<file path="src/rtl/booth_mul_sched.sv">
// Round-robin scheduler sharing one fixed-latency sequential Booth multiplier among NREQ requesters.
// Optional MUL_SCHED_ABORT_EN: a granted requester dropping req during RUN aborts its operation.
module booth_mul_sched #(
  parameter int N       = 5,
  parameter int NREQ    = 4,
  parameter int MUL_LAT = N + 2
) (
  input  logic              clk,
  input  logic              rst,
  input  logic [NREQ-1:0]   req,
  input  logic [NREQ*N-1:0] a_in,
  input  logic [NREQ*N-1:0] b_in,
  output logic [NREQ-1:0]   gnt,
  output logic [NREQ-1:0]   done,
  output logic [2*N-1:0]    product_out,
  output logic              busy,
  output logic [N-1:0]      mul_a,
  output logic [N-1:0]      mul_b,
  output logic              mul_clr,
  input  logic [2*N-1:0]    mul_product
);

  localparam int IW = (NREQ > 1) ? $clog2(NREQ) : 1;
  localparam int CW = $clog2(MUL_LAT + 1);

  typedef enum logic [1:0] {IDLE, LOAD, RUN, DONE} state_t;

  state_t        state, state_nxt;
  logic [IW-1:0] ptr, id, pick, idx, nxt_id;
  logic          pick_vld;
  int            idx_i;
  logic [CW-1:0] cnt;
  logic          run_end, abort;

  // Scan from the farthest position back to the pointer so the nearest set bit wins.
  always_comb begin
    pick     = '0;
    pick_vld = 1'b0;
    idx      = '0;
    idx_i    = 0;
    for (int k = NREQ - 1; k >= 0; k--) begin
      idx_i = (int'(ptr) + k) % NREQ;
      idx   = IW'(idx_i);
      if (req[idx]) begin
        pick     = idx;
        pick_vld = 1'b1;
      end
    end
  end

  assign run_end = (cnt == CW'(MUL_LAT - 1));
  assign nxt_id  = (id == IW'(NREQ - 1)) ? '0 : id + 1'b1;

`ifdef MUL_SCHED_ABORT_EN
  assign abort = ~req[id];
`else
  assign abort = 1'b0;
`endif

  always_ff @(posedge clk or negedge rst) begin
    if (!rst) state <= IDLE;
    else      state <= state_nxt;
  end

  always_comb begin
    state_nxt = state;
    case (state)
      IDLE:    if (pick_vld) state_nxt = LOAD;
      LOAD:    state_nxt = RUN;
      RUN: begin
        if (abort)        state_nxt = IDLE;
        else if (run_end) state_nxt = DONE;
      end
      DONE:    state_nxt = IDLE;
      default: state_nxt = IDLE;
    endcase
  end

  always_comb begin
    busy    = (state != IDLE);
    mul_clr = (state != RUN);
    done    = (state == DONE) ? gnt : '0;
  end

  always_ff @(posedge clk or negedge rst) begin
    if (!rst) begin
      gnt         <= '0;
      id          <= '0;
      ptr         <= '0;
      cnt         <= '0;
      mul_a       <= '0;
      mul_b       <= '0;
      product_out <= '0;
    end else begin
      case (state)
        IDLE: begin
          if (pick_vld) begin
            id    <= pick;
            gnt   <= NREQ'(1) << pick;
            mul_a <= a_in[pick*N +: N];
            mul_b <= b_in[pick*N +: N];
          end
        end
        LOAD: cnt <= '0;
        RUN: begin
          cnt <= cnt + 1'b1;
          if (abort) begin
            gnt <= '0;
            ptr <= nxt_id;
          end else if (run_end) begin
            product_out <= mul_product;
          end
        end
        DONE: begin
          gnt <= '0;
          ptr <= nxt_id;
        end
        default: ;
      endcase
    end
  end

endmodule

</file>
<file path="config.mk">
export PLATFORM = asap7
export DESIGN_NAME = booth_mul_sched
export DESIGN_NICKNAME = d
export VERILOG_FILES = /design/src/rtl/booth_mul_sched.sv
export SDC_FILE = /design/constraint.sdc
export NUM_CORES = 1
export LEC_CHECK = 0
export BUFFER_PORTS_ARGS = -buffer_cell BUFx4_ASAP7_75t_R
export CORE_MARGIN = 1.5
export CORE_UTILIZATION = 40
export CORNER = TC
export CTS_CLUSTER_SIZE = 12
export DETAILED_ROUTE_END_ITERATION = 16
export GPL_TIMING_DRIVEN = 0
export PLACE_DENSITY_LB_ADDON = 0.15
export SLEW_MARGIN = 20
export SYNTH_ARGS = -nofsm -noshare
export SYNTH_HDL_FRONTEND = slang
export SYNTH_SLANG_ARGS = --single-unit
</file>
<file path="constraint.sdc">
# times in ps, capacitances in fF
create_clock -name clk -period 320 [get_ports clk]
set_clock_uncertainty 10 [all_clocks]
set_input_delay 0 -clock clk [delete_from_list [all_inputs] [get_ports clk]]
set_output_delay 0 -clock clk [all_outputs]
set_load 2 [all_outputs]
</file>
==> impl_metrics.yaml, run 1 <==
floorplan:
  core_area_um2: 67.36
  ios: 86
  chipHeight_um: 11.33
  start_util: 0.4121
  die-area_um2: 128.4
  floorplan.rows: 30
  die_w_um: 11.33
sta:
  slew_violations: 0
  period_share: 0.9681
  slew_headroom: 0.5369
  min_period_ps: 309.8
  setup_viol: 0
  finalHoldViolCount: 0
  tns_ps: 0
  rsz0062_at_grt: "false"
  worst_pin_slew_ps: 148.2
  timing.fmax_ghz: 3.228
finish:
  nets: 470
  diodes: 0
  syn_to_final_growth_pct: 66.76
  layout-drive-gt1-share: 0.5639
  fin_util: 0.6872
  instances_no_fill: 475
setup_path:
  cp_max_fo: 5
  r2r_setup_slack_ps: 10
  endpoint_kind: "flip-flop"
  crit_arrival_ps: 339
  critPathSlowestCell: "DFFASRHQNx1"
  crit_chain: "AND2x2 > AO21x1 > AOI221x1 > BUFx3 > AND2x2 > AO21x1 > BUFx2 > AO221x1"
  crit_start: "ptr[1]"
  start_kind: "flip-flop"
  critPathMaxStageDelay_ps: 81
  r2r-start: "ptr[1]"
  rr_worst_depth: 8
  required_ps: 349
  reg2reg_to: "mul_b[2]"
  worstSetupPathType: "flip-flop to flip-flop"
global_route:
  grt_max_degree: 34
  track_usage: 0.07571
  grt_pass1_vias: 2658
  overflow: 0
  grt_pass1_wl_um: 1214
synth:
  synth_fa_ha_area_frac: 0
  synth_area_um2: 27.76
  synthTopCellsByCount: "AO21x1 (34), DFFASRHQNx1 (33), INVx1 (33)"
  synth_xor_xnor_area_share: 0.01733
  yosys.area_share.simple: 0.2059
  synth_top_area_cell: "DFFASRHQNx1"
  synth_seq_cells: 33
  synth_comb_area_leader: "compound AO/OA/AOI/OAI gates"
  synth-async-reset-ratio: 1.000
  synth_warnings: 1
  synth_cell_types: 26
  netlist.area_leader.share: 0.4506
  avgSynthCellArea_um2: 0.1335
  synth_most_common_cell: "AO21x1"
  syn_inst: 208
  synth_ff_type: "DFFASRHQNx1"
  ys_seq_area_frac: 0.4506
  synthTopCellsByArea: "DFFASRHQNx1 (45%), AO21x1 (11%), AND2x2 (10%)"
  synth_compound_area_frac: 0.2374
clock_network:
  ctsResizeCount: 0
  insertion_delay_ps: 53
  cts_sinks: 33
  cts_root_buf: "BUFx2"
  htreeDepth: 2
  cts_buffers: 5
  cts_max_path_buffers: 2
  path_clk_slew_ps: 35
  cts_tree: "built"
detailed_routing:
  drt_wl_total_um: 788
  first_pass_iters: 4
  drtIter0Drc: 72
  ant_nets: 0
  routed_via_density: 5.688
  route.detailed.drc: 0
  wl_per_cell_um: 1.659
  route.vias.total: 2702
power:
  power.density_nw_per_um2: 16710
  peakVddDrop_v: 0.004383
  power.leakage_uw: 0.03677
  fin_total_pwr_uw: 773.5
outcome:
  status: "complete, no violations"
placed_design:
  hpwl_um: 559.2
  portBuffers: 85
  gp_congestion: 0.5212
  placed_cells: 385
job:
  max-cap-violations: 0
worst_hold_path:
  hold_depth: 4
  min_to: "mul_b[3]"
  worstHoldStart: "b_in[18]"
  hp-class: "primary input to flip-flop"
timing repair:
action | CTS | global route
endpoints found under the hold margin | 53 | 4
endpoints found under the setup margin | 0 | 5
setup buffers | 0 | 2
hold buffers | 72 | 7
power breakdown:
| group | internal [uW] | total [uW] | switching [uW] | leakage, uW |
|---|---|---|---|---|
| sequential | 192 | 229 | 37.4 | 0.00538 |
| clock | 29.2 | 75.3 | 46.1 | 0.000759 |
| combinational | 268 | 469 | 201 | 0.0306 |
| total | 488 | 773 | 285 | 0.0368 |
flip-flops by register name, indices dropped and copies added, names as in the netlist:
register / flops
product_out: 10
mul_a: 5
mul_b: 5
gnt: 4
cnt: 3
id: 2
ptr: 2
state: 2
worst max path at each step:
stage / end / cells after the start
floorplan: mul_a[4] / 7
global placement: mul_a[2] / 7
detailed placement: mul_a[2] / 7
CTS: mul_b[0] / 8
global route: mul_b[2] / 8
finish: mul_b[2] / 8
metrics by stage:
| stage | instance area [um^2] | setup slack, ps | hold WS (ps) |
|---|---|---|---|
| floorplan | 29.16 | 44.35 | -31.16 |
| global route | 46.29 | 2.710 | 0.03787 |
| finish | 46.29 | 10.21 | 1.402 |
| global placement | 39.58 | 22.29 | 9.574 |
| detailed placement | 39.58 | 22.53 | 10.17 |
| CTS | 45.53 | 5.344 | 0.1968 |
final cells by class:
class / count / area, um^2
clock buffers: 6 / 0.5395
fillers: 377 / 21.07
multi-input cells: 129 / 12.79
plain buffers: 12 / 0.9769
flip-flops and latches: 33 / 12.51
inverters: 33 / 1.443
well taps: 60 / 1.750
tie cells: 33 / 1.443
repair buffers: 167 / 14.68
clock inverters: 2 / 0.1604
layout by cell type, fill, tap and decap left out, types with 5 or more instances in the layout:
cell,instances
AO221x1,10
OA21x2,7
AO32x1,5
AO21x1,34
BUFx2,94
INVx1,33
AND2x2,32
NOR2x1,17
DFFASRHQNx1,33
BUFx4,85
TIEHIx1,33
NAND2x1,5
cell families (layout without fill, tap and decap cells):
| family | Yosys count | count (layout) |
|---|---|---|
| and+or+nand+nor | 64 | 64 |
| DFF | 33 | 33 |
| buffers and inverters | 45 | 220 |
| xor gates and xnor gates | 3 | 3 |
| AOI/OAI and AO/OA | 62 | 62 |
| other | 1 | 33 |
worst max-delay path: cells and delay by family (launching register included):
kind	cells	cell delay [ps]
buf+inv	2	51
flops	1	81
simple gates	2	53
compound gates	4	100
metal layers:
layer  up-vias  routed length (um)  track usage
M3         151                 379       0.1476
M6           0                   0            0
M5           0                  84      0.04686
M7           -                   0            0
M4          70                  60      0.02458
M1        1065                   -            -
M2        1416                 264       0.1530
No activity file was read; power rests on OpenSTA's default activity.
==> run 2: changes to the inputs <==
- CTS_BUF_LIST: default -> BUFx8_ASAP7_75t_R
- GPL_TIMING_DRIVEN: 0 -> default
==> impl_metrics.yaml, run 2 (same netlist as run 1, synthesis figures left out) <==
outcome:
  status: "complete, no violations"
detailed_routing:
  route.vias.total: 2487
  route.detailed.drc: 0
  wl_m3_um: 308
  drt-m2-wl_um: 231
  first_pass_iters: 4
  drtIter0Drc: 106
  ant_nets: 0
  routed_via_density: 5.838
  dr_wl_m4_um: 67
  wl_per_cell_um: 1.629
  drt_wl_total_um: 694
global_route:
  grt_max_degree: 34
  grt_pass1_vias: 2491
  track_usage: 0.06934
  overflow: 0
  grt_pass1_wl_um: 1122
sta:
  setup_viol: 0
  finalHoldViolCount: 0
  fin_hold_ws_ps: 2.359
  tns_ps: 0
  slew_violations: 0
  period_share: 0.9557
  rsz0062_at_grt: "false"
  min_period_ps: 305.8
  worst_pin_slew_ps: 146.5
  timing.fmax_ghz: 3.270
  slew_headroom: 0.5422
finish:
  instances_no_fill: 426
  nets: 421
  final_cell_mix: "BUFx4 (85), BUFx2 (38), INVx1 (36)"
  layout-drive-gt1-share: 0.4973
  largest_reg_flops: 10
  final_common_cell: "BUFx4"
  largest_register: "product_out"
  diodes: 0
  syn_to_final_growth_pct: 54.89
  reg_top3: "product_out x10, mul_a x5, mul_b x5"
  fin_area_um2: 43.00
floorplan:
  chipHeight_um: 11.33
  ios: 86
  die-area_um2: 128.4
  start_util: 0.4121
  floorplan.rows: 30
  core_area_um2: 67.36
  die_w_um: 11.33
setup_path:
  crit_chain: "AND2x2 > AO21x1 > AO221x2 > BUFx3 > AO21x1 > AO221x1 > BUFx2"
  required_ps: 352
  reg2reg_to: "mul_a[4]"
  critPathSlowestCell: "DFFASRHQNx1"
  worstSetupPathType: "flip-flop to flip-flop"
  r2r-start: "ptr[1]"
  cp_max_fo: 12
  start_kind: "flip-flop"
  rr_worst_depth: 7
  endpoint_kind: "flip-flop"
  crit_start: "ptr[1]"
  crit_arrival_ps: 338
  r2r_setup_slack_ps: 14
  critPathMaxStageDelay_ps: 72
  crit_path_frequent_cell: "AO21x1"
clock_network:
  ctsResizeCount: 0
  insertion_delay_ps: 47
  cts_buffers: 5
  cts_max_path_buffers: 2
  htreeDepth: 2
  cts_tree: "built"
  cts_root_buf: "BUFx8"
  path_clk_slew_ps: 14
  cts_sinks: 33
placed_design:
  portBuffers: 85
  place_area_um2: 39.22
  hpwl_um: 531.5
  placed_cells: 380
  gp_congestion: 0.5104
job:
  max-cap-violations: 0
power:
  peakVddDrop_v: 0.004099
  power.density_nw_per_um2: 17800
  power.leakage_uw: 0.03341
worst_hold_path:
  hp-class: "primary input to asynchronous set/reset pin"
-- run 2: final cells by class --
cell class,count,area [um^2]
multi-input cells,129,12.79
tie cells,33,1.443
clock buffers,5,0.8748
clock inverters,3,0.1312
inverters,33,1.443
flip-flops and latches,33,12.51
well taps,60,1.750
repair buffers,130,12.06
fillers,393,24.36
-- run 2: worst max-delay path by stage --
stage,to
after CTS,mul_a[1]
after global routing,mul_b[2]
after detailed placement,mul_b[4]
after floorplan,mul_a[4]
final,mul_a[4]
after global placement,mul_a[4]
-- run 2: what timing repair did --
item,CTS,global route
endpoints found under the hold margin,53,0
setup buffers,0,0
hold buffers,38,0
-- run 2: worst max-delay path, delay by kind of cell (launching register included) --
family | cells | cell delay (ps)
compound gates | 4 | 131
buf+inv | 2 | 55
simple gates | 1 | 31
flops | 1 | 72
-- run 2: routing by layer --
| metal | vias to the layer above | GRT usage | share of wire |
|---|---|---|---|
| M1 | 967 | - | - |
| M2 | 1279 | 0.1425 | 0.33 |
| M3 | 166 | 0.1263 | 0.44 |
| M4 | 75 | 0.02522 | 0.097 |
| M5 | 0 | 0.04950 | 0.12 |
| M6 | 0 | 0 | 0 |
| M7 | - | 0 | 0 |
-- run 2: power by group --
group	switching [uW]	internal (uW)	total, uW
sequential	38.9	193	232
combinational	187	250	437
clock	41.7	54.7	96.5
total	268	498	765
-- run 2: through the flow --
stage,util,setup slack (ps),total power [uW]
2_1_floorplan,-,44.35,525.7
3_3_place_gp,0.5823,36.09,646.7
3_5_place_dp,0.5823,35.15,649.7
4_1_cts,0.6383,15.64,770.2
5_1_grt,0.6383,6.489,798.5
6_report,0.6383,14.19,765.3
==> run 3: changes to the inputs <==
- REMOVE_ABC_BUFFERS: default -> 1
==> impl_metrics.yaml, run 3 (same netlist as run 1, synthesis figures left out) <==
global_route:
  top_usage_layer: "M2"
  grt_max_degree: 34
  overflow: 0
  gr-usage-m3: 0.1241
  use_m2: 0.1351
  use_m4: 0.03895
  track_usage: 0.06647
  grt_pass1_vias: 2369
  grt_pass1_wl_um: 1092
sta:
  finalHoldViolCount: 0
  tns_ps: 0
  setup_viol: 0
  worst_pin_slew_ps: 152.0
  timing.fmax_ghz: 3.270
  fin_hold_ws_ps: 3.775
  slew_violations: 0
  rsz0062_at_grt: "false"
  min_period_ps: 305.8
  period_share: 0.9556
  slew_headroom: 0.5249
power:
  peakVddDrop_v: 0.004132
  power.leakage_uw: 0.03376
  power.density_nw_per_um2: 18160
setup_path:
  critPathMaxStageDelay_ps: 73
  endpoint_kind: "flip-flop"
  required_ps: 352
  critPathSlowestCell: "DFFASRHQNx1"
  crit_path_frequent_cell: "AO21x1"
  crit_buf_inv: 2
  crit_arrival_ps: 337
  crit_chain: "AND2x2 > AO21x1 > AO221x2 > BUFx3 > AO21x1 > AO221x1 > BUFx2"
  worstSetupPathType: "flip-flop to flip-flop"
  start_kind: "flip-flop"
  critPathTopFamily: "compound AO/OA/AOI/OAI gates"
  cp_max_fo: 12
outcome:
  status: "complete, no violations"
clock_network:
  cts_buffers: 5
  ctsResizeCount: 0
  cts_tree: "built"
  htreeDepth: 2
  cts_setup_buffers: 0
  postCtsHoldBufs: 38
  cts_sinks: 33
  insertion_delay_ps: 47
  path_clk_slew_ps: 15
  cts_max_path_buffers: 2
  cts_root_buf: "BUFx8"
placed_design:
  gp_congestion: 0.5097
  placed_cells: 378
  place_area_um2: 39.10
  hpwl_um: 498.5
  portBuffers: 85
detailed_routing:
  routed_via_density: 5.627
  wl_per_cell_um: 1.608
  first_pass_iters: 4
  drt_wl_total_um: 682
  drt-m2-wl_um: 248
  route.vias.total: 2386
  wl_m3_um: 295
  dr_wl_m4_um: 86
  drtIter0Drc: 67
  ant_nets: 0
  route.detailed.drc: 0
finish:
  fin_area_um2: 43.16
  syn_to_final_growth_pct: 55.46
  nets: 419
  layout-drive-gt1-share: 0.5027
  diodes: 0
  multiInputGateArea_um2: 12.79
  final_cell_mix: "BUFx4 (85), BUFx2 (38), AO21x1 (34)"
  largest_register: "product_out"
  instances_no_fill: 424
  final_common_cell: "BUFx4"
  n_fill_cell: 390
  reg_top3: "product_out x10, mul_a x5, mul_b x5"
  largest_reg_flops: 10
  ff_latch_area_um2: 12.51
worst_hold_path:
  hp-class: "primary input to asynchronous set/reset pin"
floorplan:
  die_w_um: 11.33
  die-area_um2: 128.4
  start_util: 0.4121
  chipHeight_um: 11.33
  floorplan.rows: 30
  ios: 86
  core_area_um2: 67.36
job:
  max-cap-violations: 0
==> run 3: cell types whose count changed in the layout (fill, tap and decap cells not counted), sizes merged <==
cell	before	now
INV	36	34
==> run 3: worst min-delay path, cell delays in order <==
cell   delay, ps
BUFx2         13
BUFx4         21
BUFx2         66
==> run 3: power by group <==
part / internal (uW) / leakage (uW) / switching [uW]
clock: 74.6 / 0.00172 / 43.5
combinational: 247 / 0.0267 / 183
sequential: 193 / 0.00538 / 42.7
total: 515 / 0.0338 / 269
==> run 3: path summary, 6_finish.rpt <==
path | start | end | slack [ps] | cells past startpoint
min | rst | ptr[0] | 4 | 3
max in group asynchronous | rst | product_out[6] | 261 | 3
min reg2reg | mul_a[3] | mul_a[3] | 66 | 2
max | ptr[1] | mul_b[1] | 14 | 7
max reg2reg | ptr[1] | mul_b[1] | 14 | 7
min in group clk | mul_product[2] | product_out[2] | 6 | 4
==> run 3: stage by stage <==
| step | power, uW | setup WS (ps) | util |
|---|---|---|---|
| 3_3_place_gp | 645.3 | 36.19 | 0.5805 |
| 5_1_grt | 817.1 | 3.131 | 0.6407 |
| 3_5_place_dp | 647.6 | 33.38 | 0.5805 |
| 6_report | 783.8 | 14.19 | 0.6407 |
| 4_1_cts | 789.3 | 13.60 | 0.6407 |
| 2_1_floorplan | 506.2 | 1.734 | - |
==> run 3: cell type report <==
| type | instances | share of cell area |
|---|---|---|
| multi-input combinational | 129 | 0.2963 |
| clock inverter | 1 | 0.001351 |
| sequential | 33 | 0.2899 |
| tie | 33 | 0.03345 |
| timing repair buffer | 128 | 0.2767 |
| tap | 60 | 0.04054 |
| clock buffer | 7 | 0.02838 |
| inverter | 33 | 0.03345 |
==> run 3: routing by layer <==
layer,part of all wire,vias up
M3,0.43,148
M6,0,0
M4,0.13,39
M5,0.078,0
M1,-,963
M7,0,-
M2,0.36,1236
